===== src/rtl/definitions_pkg.sv =====
// Shared types and constants for the hysteresis edge tracker.
// Optional statistics are enabled by defining HYST_EDGE_STATS_EN.
package definitions_pkg;

    // Strength codes produced by double thresholding (2'b11 behaves as discard)
    typedef enum logic [1:0] {
        STR_DISCARD = 2'b00,
        STR_STRONG  = 2'b01,
        STR_WEAK    = 2'b10
    } strength_t;

    // Frame sequencing states
    typedef enum logic [1:0] {
        IDLE  = 2'd0,
        FILL  = 2'd1,
        RUN   = 2'd2,
        FLUSH = 2'd3
    } hyst_state_t;

    // Per-pixel edge decision values before mapping to the output byte
    localparam logic EDGE_ON  = 1'b1;
    localparam logic EDGE_OFF = 1'b0;

    // True when a code marks a strong pixel
    function automatic logic is_strong(input logic [1:0] code);
        return code == STR_STRONG;
    endfunction

    // True when a code marks a weak pixel
    function automatic logic is_weak(input logic [1:0] code);
        return code == STR_WEAK;
    endfunction

endpackage


===== src/rtl/strength_line_buffer.sv =====
// One-row delay line for 2-bit strength codes. The read is combinational
// from the current pointer and the same slot is overwritten on enable, so
// dout is always the code written DEPTH enables earlier.
module strength_line_buffer #(
    parameter int DEPTH = 640
) (
    input  logic       clk,
    input  logic       reset,
    input  logic       en,
    input  logic [1:0] din,
    output logic [1:0] dout
);

    localparam int PTR_W = $clog2(DEPTH);

    logic [1:0]       mem_q [DEPTH];
    logic [PTR_W-1:0] ptr_q;

    assign dout = mem_q[ptr_q];

    // Storage is left uninitialised; the tracker masks rows that hold stale data
    always_ff @(posedge clk) begin
        if (en) begin
            mem_q[ptr_q] <= din;
        end
    end

    // Circular pointer advancing once per shifted pixel
    always_ff @(posedge clk or posedge reset) begin
        if (reset) begin
            ptr_q <= '0;
        end else if (en) begin
            ptr_q <= (ptr_q == PTR_W'(DEPTH - 1)) ? '0 : ptr_q + 1'b1;
        end
    end

endmodule


===== src/rtl/hysteresis_edge_tracker.sv =====
// Single-pass 3x3 hysteresis: a pixel is an edge when strong, or weak with a
// strong 8-neighbour. Output for raster index k-IMG_WIDTH-1 is registered the
// cycle after input index k is accepted; the last row is drained by a flush
// of IMG_WIDTH+1 synthetic discard pixels.
// Optional per-frame statistics are enabled by defining HYST_EDGE_STATS_EN.
module hysteresis_edge_tracker
    import definitions_pkg::*;
#(
    parameter int          IMG_WIDTH  = 640,
    parameter int          IMG_HEIGHT = 480,
    parameter logic [7:0]  EDGE_VAL   = 8'hFF
) (
    input  logic        clk,
    input  logic        reset,
    input  logic [1:0]  strength,
    input  logic        strength_valid,
    input  logic        frame_start,
    output logic [7:0]  edge_pixel,
    output logic        edge_valid,
    output logic        edge_sof,
    output logic        edge_eol,
    output logic        busy
`ifdef HYST_EDGE_STATS_EN
    ,
    output logic [31:0] stat_strong,
    output logic [31:0] stat_weak,
    output logic [31:0] stat_edges,
    output logic        stat_valid
`endif
);

    localparam int COL_W = $clog2(IMG_WIDTH);
    localparam int ROW_W = $clog2(IMG_HEIGHT);
    localparam int FL_W  = $clog2(IMG_WIDTH + 1);
    localparam logic [COL_W-1:0] COL_LAST = COL_W'(IMG_WIDTH - 1);
    localparam logic [ROW_W-1:0] ROW_LAST = ROW_W'(IMG_HEIGHT - 1);

    // Window column: [0]=row above centre, [1]=centre row, [2]=row below
    typedef logic [2:0][1:0] win_col_t;

    hyst_state_t      state_q, state_d;
    logic [COL_W-1:0] in_col_q, in_col_d;
    logic [ROW_W-1:0] in_row_q, in_row_d;
    logic [COL_W-1:0] out_col_q, out_col_d;
    logic [ROW_W-1:0] out_row_q, out_row_d;
    logic [FL_W-1:0]  flush_cnt_q, flush_cnt_d;

    logic       take;
    logic       produce;
    logic       shift_en;
    logic       fill_done;
    logic       last_in;
    logic       flush_last;
    logic [1:0] pix_in;

    win_col_t   win_q [3];
    win_col_t   win_d [3];
    logic [1:0] lb_in  [2];
    logic [1:0] lb_out [2];
    logic [2:0] col_ok;
    logic [2:0] row_ok;
    logic [8:0] tap_strong;
    logic       nb_strong;
    logic       is_edge;

    logic [7:0] edge_pixel_q;
    logic       edge_valid_q, edge_sof_q, edge_eol_q;

    // A pixel enters the pipeline in FILL/RUN, or in IDLE only when it starts a frame;
    // anything offered during FLUSH is dropped
    assign take = strength_valid &&
                  ((state_q == FILL) || (state_q == RUN) ||
                   ((state_q == IDLE) && frame_start));

    assign fill_done  = (in_row_q == ROW_W'(1)) && (in_col_q == COL_W'(1));
    assign last_in    = (in_row_q == ROW_LAST) && (in_col_q == COL_LAST);
    assign flush_last = (state_q == FLUSH) && (flush_cnt_q == FL_W'(IMG_WIDTH));

    assign produce = (state_q == FLUSH) ||
                     (take && !frame_start &&
                      ((state_q == RUN) || ((state_q == FILL) && fill_done)));

    assign shift_en = take || (state_q == FLUSH);
    assign pix_in   = (state_q == FLUSH) ? 2'b00 : strength;
    assign busy     = (state_q == FLUSH);

    // Two chained row delays: lb_out[0] is row r-1, lb_out[1] is row r-2
    assign lb_in[0] = pix_in;
    assign lb_in[1] = lb_out[0];

    generate
        for (genvar gi = 0; gi < 2; gi++) begin : g_lb
            strength_line_buffer #(
                .DEPTH (IMG_WIDTH)
            ) u_lb (
                .clk   (clk),
                .reset (reset),
                .en    (shift_en),
                .din   (lb_in[gi]),
                .dout  (lb_out[gi])
            );
        end
    endgenerate

    // Next window: shift left, newest column from the line buffers and input
    always_comb begin
        win_d[0] = win_q[1];
        win_d[1] = win_q[2];
        win_d[2] = {pix_in, lb_out[0], lb_out[1]};
    end

    generate
        for (genvar gi = 0; gi < 3; gi++) begin : g_win
            // Window column register, advanced with every shifted pixel
            always_ff @(posedge clk or posedge reset) begin
                if (reset) begin
                    win_q[gi] <= '0;
                end else if (shift_en) begin
                    win_q[gi] <= win_d[gi];
                end
            end
        end
    endgenerate

    // Taps are masked from the centre's coordinates, so the wrapped column
    // at a row boundary and out-of-frame rows never contribute
    assign col_ok = {out_col_q != COL_LAST, 1'b1, out_col_q != '0};
    assign row_ok = {out_row_q != ROW_LAST, 1'b1, out_row_q != '0};

    generate
        for (genvar gi = 0; gi < 3; gi++) begin : g_tap_col
            for (genvar gj = 0; gj < 3; gj++) begin : g_tap_row
                assign tap_strong[gi*3+gj] = is_strong(win_d[gi][gj]) &&
                                             col_ok[gi] && row_ok[gj];
            end
        end
    endgenerate

    assign nb_strong = |(tap_strong & 9'b111_101_111);

    // Edge decision for the centre pixel of the updated window
    always_comb begin
        is_edge = EDGE_OFF;
        if (is_strong(win_d[1][1]) || (is_weak(win_d[1][1]) && nb_strong)) begin
            is_edge = EDGE_ON;
        end
    end

    // Sequencing and raster counters for the input and the output centre
    always_comb begin
        state_d     = state_q;
        in_col_d    = in_col_q;
        in_row_d    = in_row_q;
        out_col_d   = out_col_q;
        out_row_d   = out_row_q;
        flush_cnt_d = flush_cnt_q;

        if (produce) begin
            if (out_col_q == COL_LAST) begin
                out_col_d = '0;
                out_row_d = (out_row_q == ROW_LAST) ? '0 : out_row_q + 1'b1;
            end else begin
                out_col_d = out_col_q + 1'b1;
            end
        end

        case (state_q)
            IDLE, FILL, RUN: begin
                if (take) begin
                    if (frame_start) begin
                        // New frame (or abort of the current one): this pixel is (0,0)
                        state_d   = FILL;
                        in_col_d  = COL_W'(1);
                        in_row_d  = '0;
                        out_col_d = '0;
                        out_row_d = '0;
                    end else begin
                        if (in_col_q == COL_LAST) begin
                            in_col_d = '0;
                            in_row_d = (in_row_q == ROW_LAST) ? '0 : in_row_q + 1'b1;
                        end else begin
                            in_col_d = in_col_q + 1'b1;
                        end
                        if ((state_q == FILL) && fill_done) begin
                            state_d = RUN;
                        end
                        if ((state_q == RUN) && last_in) begin
                            state_d     = FLUSH;
                            flush_cnt_d = '0;
                        end
                    end
                end
            end
            FLUSH: begin
                flush_cnt_d = flush_cnt_q + 1'b1;
                if (flush_last) begin
                    state_d = IDLE;
                end
            end
            default: state_d = IDLE;
        endcase
    end

    // Control state registers
    always_ff @(posedge clk or posedge reset) begin
        if (reset) begin
            state_q     <= IDLE;
            in_col_q    <= '0;
            in_row_q    <= '0;
            out_col_q   <= '0;
            out_row_q   <= '0;
            flush_cnt_q <= '0;
        end else begin
            state_q     <= state_d;
            in_col_q    <= in_col_d;
            in_row_q    <= in_row_d;
            out_col_q   <= out_col_d;
            out_row_q   <= out_row_d;
            flush_cnt_q <= flush_cnt_d;
        end
    end

    // Registered output stream with frame/row markers
    always_ff @(posedge clk or posedge reset) begin
        if (reset) begin
            edge_pixel_q <= '0;
            edge_valid_q <= 1'b0;
            edge_sof_q   <= 1'b0;
            edge_eol_q   <= 1'b0;
        end else begin
            edge_valid_q <= produce;
            edge_pixel_q <= (produce && is_edge) ? EDGE_VAL : 8'h00;
            edge_sof_q   <= produce && (out_col_q == '0) && (out_row_q == '0);
            edge_eol_q   <= produce && (out_col_q == COL_LAST);
        end
    end

    assign edge_pixel = edge_pixel_q;
    assign edge_valid = edge_valid_q;
    assign edge_sof   = edge_sof_q;
    assign edge_eol   = edge_eol_q;

`ifdef HYST_EDGE_STATS_EN
    logic [31:0] cnt_strong_q, cnt_weak_q, cnt_edges_q;
    logic [31:0] stat_strong_q, stat_weak_q, stat_edges_q;
    logic        stat_valid_q;
    logic        restart;

    assign restart = take && frame_start;

    // Running per-frame counts, restarted by the first pixel of a frame
    always_ff @(posedge clk or posedge reset) begin
        if (reset) begin
            cnt_strong_q <= '0;
            cnt_weak_q   <= '0;
            cnt_edges_q  <= '0;
        end else begin
            if (restart) begin
                cnt_strong_q <= 32'(is_strong(strength));
                cnt_weak_q   <= 32'(is_weak(strength));
                cnt_edges_q  <= '0;
            end else begin
                if (take) begin
                    cnt_strong_q <= cnt_strong_q + 32'(is_strong(strength));
                    cnt_weak_q   <= cnt_weak_q + 32'(is_weak(strength));
                end
                if (produce) begin
                    cnt_edges_q <= cnt_edges_q + 32'(is_edge);
                end
            end
        end
    end

    // Snapshot when the flush completes, including the final drained output
    always_ff @(posedge clk or posedge reset) begin
        if (reset) begin
            stat_strong_q <= '0;
            stat_weak_q   <= '0;
            stat_edges_q  <= '0;
            stat_valid_q  <= 1'b0;
        end else begin
            stat_valid_q <= flush_last;
            if (flush_last) begin
                stat_strong_q <= cnt_strong_q;
                stat_weak_q   <= cnt_weak_q;
                stat_edges_q  <= cnt_edges_q + 32'(is_edge);
            end
        end
    end

    assign stat_strong = stat_strong_q;
    assign stat_weak   = stat_weak_q;
    assign stat_edges  = stat_edges_q;
    assign stat_valid  = stat_valid_q;
`endif

    // Upstream must hold off while the tracker drains the last row
    a_no_input_in_flush : assert property (@(posedge clk) disable iff (reset)
        !((state_q == FLUSH) && strength_valid));

endmodule


===== config.mk =====
export PLATFORM = asap7
export DESIGN_NAME = hysteresis_edge_tracker
export DESIGN_NICKNAME = d
export VERILOG_FILES = /design/src/rtl/definitions_pkg.sv /design/src/rtl/strength_line_buffer.sv /design/src/rtl/hysteresis_edge_tracker.sv
export SDC_FILE = /design/constraint.sdc
export NUM_CORES = 2
export LEC_CHECK = 0
export BUFFER_PORTS_ARGS = -buffer_cell BUFx2_ASAP7_75t_R
export CAP_MARGIN = 0
export CORE_MARGIN = 2
export CORE_UTILIZATION = 55
export CORNER = BC
export CTS_BUF_LIST = BUFx4_ASAP7_75t_R BUFx8_ASAP7_75t_R
export DETAILED_ROUTE_END_ITERATION = 12
export PLACE_DENSITY_LB_ADDON = 0.12
export SLEW_MARGIN = 20
export SYNTH_ARGS = -nofsm -noshare
export SYNTH_HDL_FRONTEND = slang
export SYNTH_HIERARCHICAL = 1
export SYNTH_MINIMUM_KEEP_SIZE = 0
export SYNTH_SLANG_ARGS = --single-unit

===== constraint.sdc =====
# times in ps, capacitances in fF
create_clock -name clk -period 450 [get_ports clk]
set_input_delay 22.5 -clock clk [delete_from_list [all_inputs] [get_ports clk]]
set_output_delay 22.5 -clock clk [all_outputs]
set_load 0.5 [all_outputs]

==> flow_summary.toml <==
[outcome]
status = "finished with violations"
violations = "setup timing"

[critical_path]
reg2reg_from = "g_lb[1].u_lb/ptr_q[1]$_DFFE_PP0P_"
r2r_slack_ps = -26
critPathKind = "reg -> reg"
crit_required_ps = 538
arrival_ps = 564
cp_max_fo = 79
rr_worst_depth = 15
start_kind = "register"
regToRegEndpoint = "edge_pixel[6]$_DFF_PP0_"
worst_setup_path_end_kind = "register"

[cts]
cts-root-buf = "BUFx8"
clock_path_buffers = 4
clk_pin_slew_worst_paths_ps = 13
clk_latency_ps = 105
htreeDepth = 5
clkSinkCount = 2646
cts_buffers = 310
cts_tree = "done"

[floorplan]
dieHeight_um = 62.7
initial_utilization_pct = 55.4
io_pins = 18
die-area_um2 = 3930
num_rows = 216
coreArea_um2 = 3420
die_w_um = 62.7

[synth]
async_flop_share_pct = 3.25
ys_seq_area_share_pct = 41.1
yosysWarningCount = 34
synthCells = 15400
avgSynthCellArea_um2 = 0.123
yosysMostFrequentCell = "NAND2x1"
synth-main-ff-cell = "DFFHQNx1"
synth-seq-cells = 2646
synth_comb_area_leader = "simple AND/OR/NAND/NOR gates"
synth_compound_area_share_pct = 23.6
synth.area.top_cells = "DFFHQNx1, NAND2x1, OA21x2"
synth_area_um2 = 1890
synthTopCellsByCount = "NAND2x1, DFFHQNx1, OA21x2, AO21x1, AND3x1"
synth_fa_ha_area_share_pct = 0
yosysTopAreaCell = "DFFHQNx1"
synth-simple-area-share_pct = 26.9
ys_types = 50
synthXorXnorAreaFrac_pct = 0.135
synth_top_area_share_pct = 39.4

[place]
port_buffers = 17
gp_congestion = 0.601
dp_slack_ps = -8.39
place_hpwl_mm = 31.1

[route]
routedWlPerCell_um = 3.03
wl_m4_mm = 5.25
routed_wl_mm = 49.2
wl_m3_mm = 25.1
top_layer_used = "M7"
antenna_left = 0
drt-m2-wl_mm = 17.4
num_vias = 140000
drtIter0Drc = 3351
first_pass_iters = 5
viasPerCell = 8.60
post-route-drc-count = 0

[sta]
slew-limit-headroom_pct = 22.4
worst_slew_pin_slew_ps = 248
post-route-min-period_ps = 476
slew_violations = 0
fmax_mhz = 2100
rsz0062_at_grt = "yes"
finClkSkew_ps = 8.58
final.setup.worst_slack_ps = -25.9
post-route-period-util_pct = 106
setup_violations = 844
hold_viol_final = 0

[job]
drv_cap = 0

[global_routing]
grt_pass1_vias = 120000
grt_overflow = 0
grt_util_all_layers_pct = 14.1
grt_pass1_wl_mm = 69.8
grt_max_degree = 127

[power]
power.density_nw_per_um2 = 18800
total_leakage_power_nw = 1460
peakVddDrop_mv = 10.2
total_power_w = 0.0378

[min_path]
hold_class = "in -> async"

[layout]
fin_util_pct = 58.8
antenna_cells = 0
drive_gt1_share_pct = 28.3
syn2layout_area_growth_pct = 6.01
layout.nets = 15400
## layout make-up
cell class / instances / area [um^2]
fillers: 17400 / 1410
multi-input cells: 10200 / 959
flip-flops and latches: 2646 / 779
repair buffers: 825 / 105
clock buffers: 515 / 81.4
inverters: 1337 / 58.8
well taps: 650 / 19.0
tie cells: 86 / 3.76
clock inverters: 30 / 1.98
## power breakdown
part / leakage (nW) / internal (W) / switching [W] / total [W]
logic: 1010 / 0.00790 / 0.00992 / 0.0178
registers: 377 / 0.0113 / 0.000832 / 0.0121
clock network: 70.5 / 0.00459 / 0.00328 / 0.00787
total: 1460 / 0.0238 / 0.0140 / 0.0378
## registers in the layout (all words and copies together) (netlist names)
name and flops:
edge_eol 1, edge_pixel 1, edge_sof 1, edge_valid 1, flush_cnt_q 10, g_lb.u_lb/mem_q 2560
g_lb.u_lb/ptr_q 20, in_col_q 10, in_row_q 9, out_col_q 10, out_row_q 9, state_q 2
win_d 12
## how the worst max path moves through the flow
stage | start | to | cells after the start
2_1_floorplan | g_lb[0].u_lb/ptr_q[3]$_DFFE_PP0P_ | g_lb[1].u_lb/mem_q[193][1]$_DFFE_PP_ | 15
3_3_place_gp | g_lb[0].u_lb/ptr_q[0]$_DFFE_PP0P_ | edge_pixel[6]$_DFF_PP0_ | 17
3_5_place_dp | g_lb[0].u_lb/ptr_q[0]$_DFFE_PP0P_ | edge_pixel[6]$_DFF_PP0_ | 17
4_1_cts | g_lb[0].u_lb/ptr_q[1]$_DFFE_PP0P_ | edge_pixel[6]$_DFF_PP0_ | 17
5_1_grt | g_lb[0].u_lb/ptr_q[1]$_DFFE_PP0P_ | g_lb[1].u_lb/mem_q[527][0]$_DFFE_PP_ | 20
6_report | g_lb[1].u_lb/ptr_q[1]$_DFFE_PP0P_ | edge_pixel[6]$_DFF_PP0_ | 15
## per-stage QoR
stage                     hold slack, ps  instances  TNS (ps)  instance area [um^2]
after floorplan                     20.6      15500         0                  1900
after global placement              39.3      15500      -363                  1890
after detailed placement            41.2      15500      -285                  1890
after CTS                          0.106      16100     -8.98                  1980
after global routing                10.1      16200     -7016                  2010
final                               20.7      16200     -7215                  2010
## routing by layer
metal | up-vias | track usage, %
M1 | 51400 | -
M2 | 78100 | 32.0
M3 | 9248 | 30.6
M4 | 892 | 2.52
M5 | 17 | 2.64
M6 | 8 | 0.0515
M7 | - | 0.142
## kinds of logic (layout without fill, tap and decap cells)
| logic type | after synthesis | in the layout |
|---|---|---|
| AO/OA/AOI/OAI | 4377 | 4377 |
| XOR/XNOR | 16 | 16 |
| buffers and inverters | 2640 | 2707 |
| flip-flops | 2646 | 2646 |
| other | 3 | 86 |
| AND/OR/NAND/NOR | 5758 | 5758 |
## worst max-delay path, stage by stage (launching register included)
cell and delay, ps:
DFFASRHQNx1 48, BUFx6f 23, BUFx6f 23, OA211x2 58
OA21x2 19, OR4x1 29, OR4x1 24, AO22x1 26
OA21x2 20, OR4x1 34, INVx1 13, NAND2x1 7
OA22x2 19, OA222x2 21, OAI21x1 6, AO21x1 13
## layout by cell type, fill, tap and decap left out, drive strengths merged, types with 2 or more instances in the layout
cell and count:
OA22 2, AO33 2, OR4 271, OR5 16, INV 1367, AO31 2, DFFASRHQN 86, AND3 1340
AO221 5, NAND3 2, OA21 1561, OR2 19, OAI22 2, AOI21 7, NOR2 189, NAND2 3700
AO21 1474, TIEHI 86, OAI21 33, OA211 1239, NOR3 4, AND5 3, OA31 4, OR3 35
AND2 151, AND4 28, XNOR2 15, DFFHQN 2560, AO22 25, AO32 17, BUF 1340
## timing repair
item	in CTS	in global routing
setup buffers	15	79
hold buffers	39	0
resized for setup	36	228
endpoints found under the hold margin	290	0
pin swaps	6	32
endpoints found under the setup margin	179	1251
gates cloned	5	58
No activity file was read; power rests on OpenSTA's default activity.
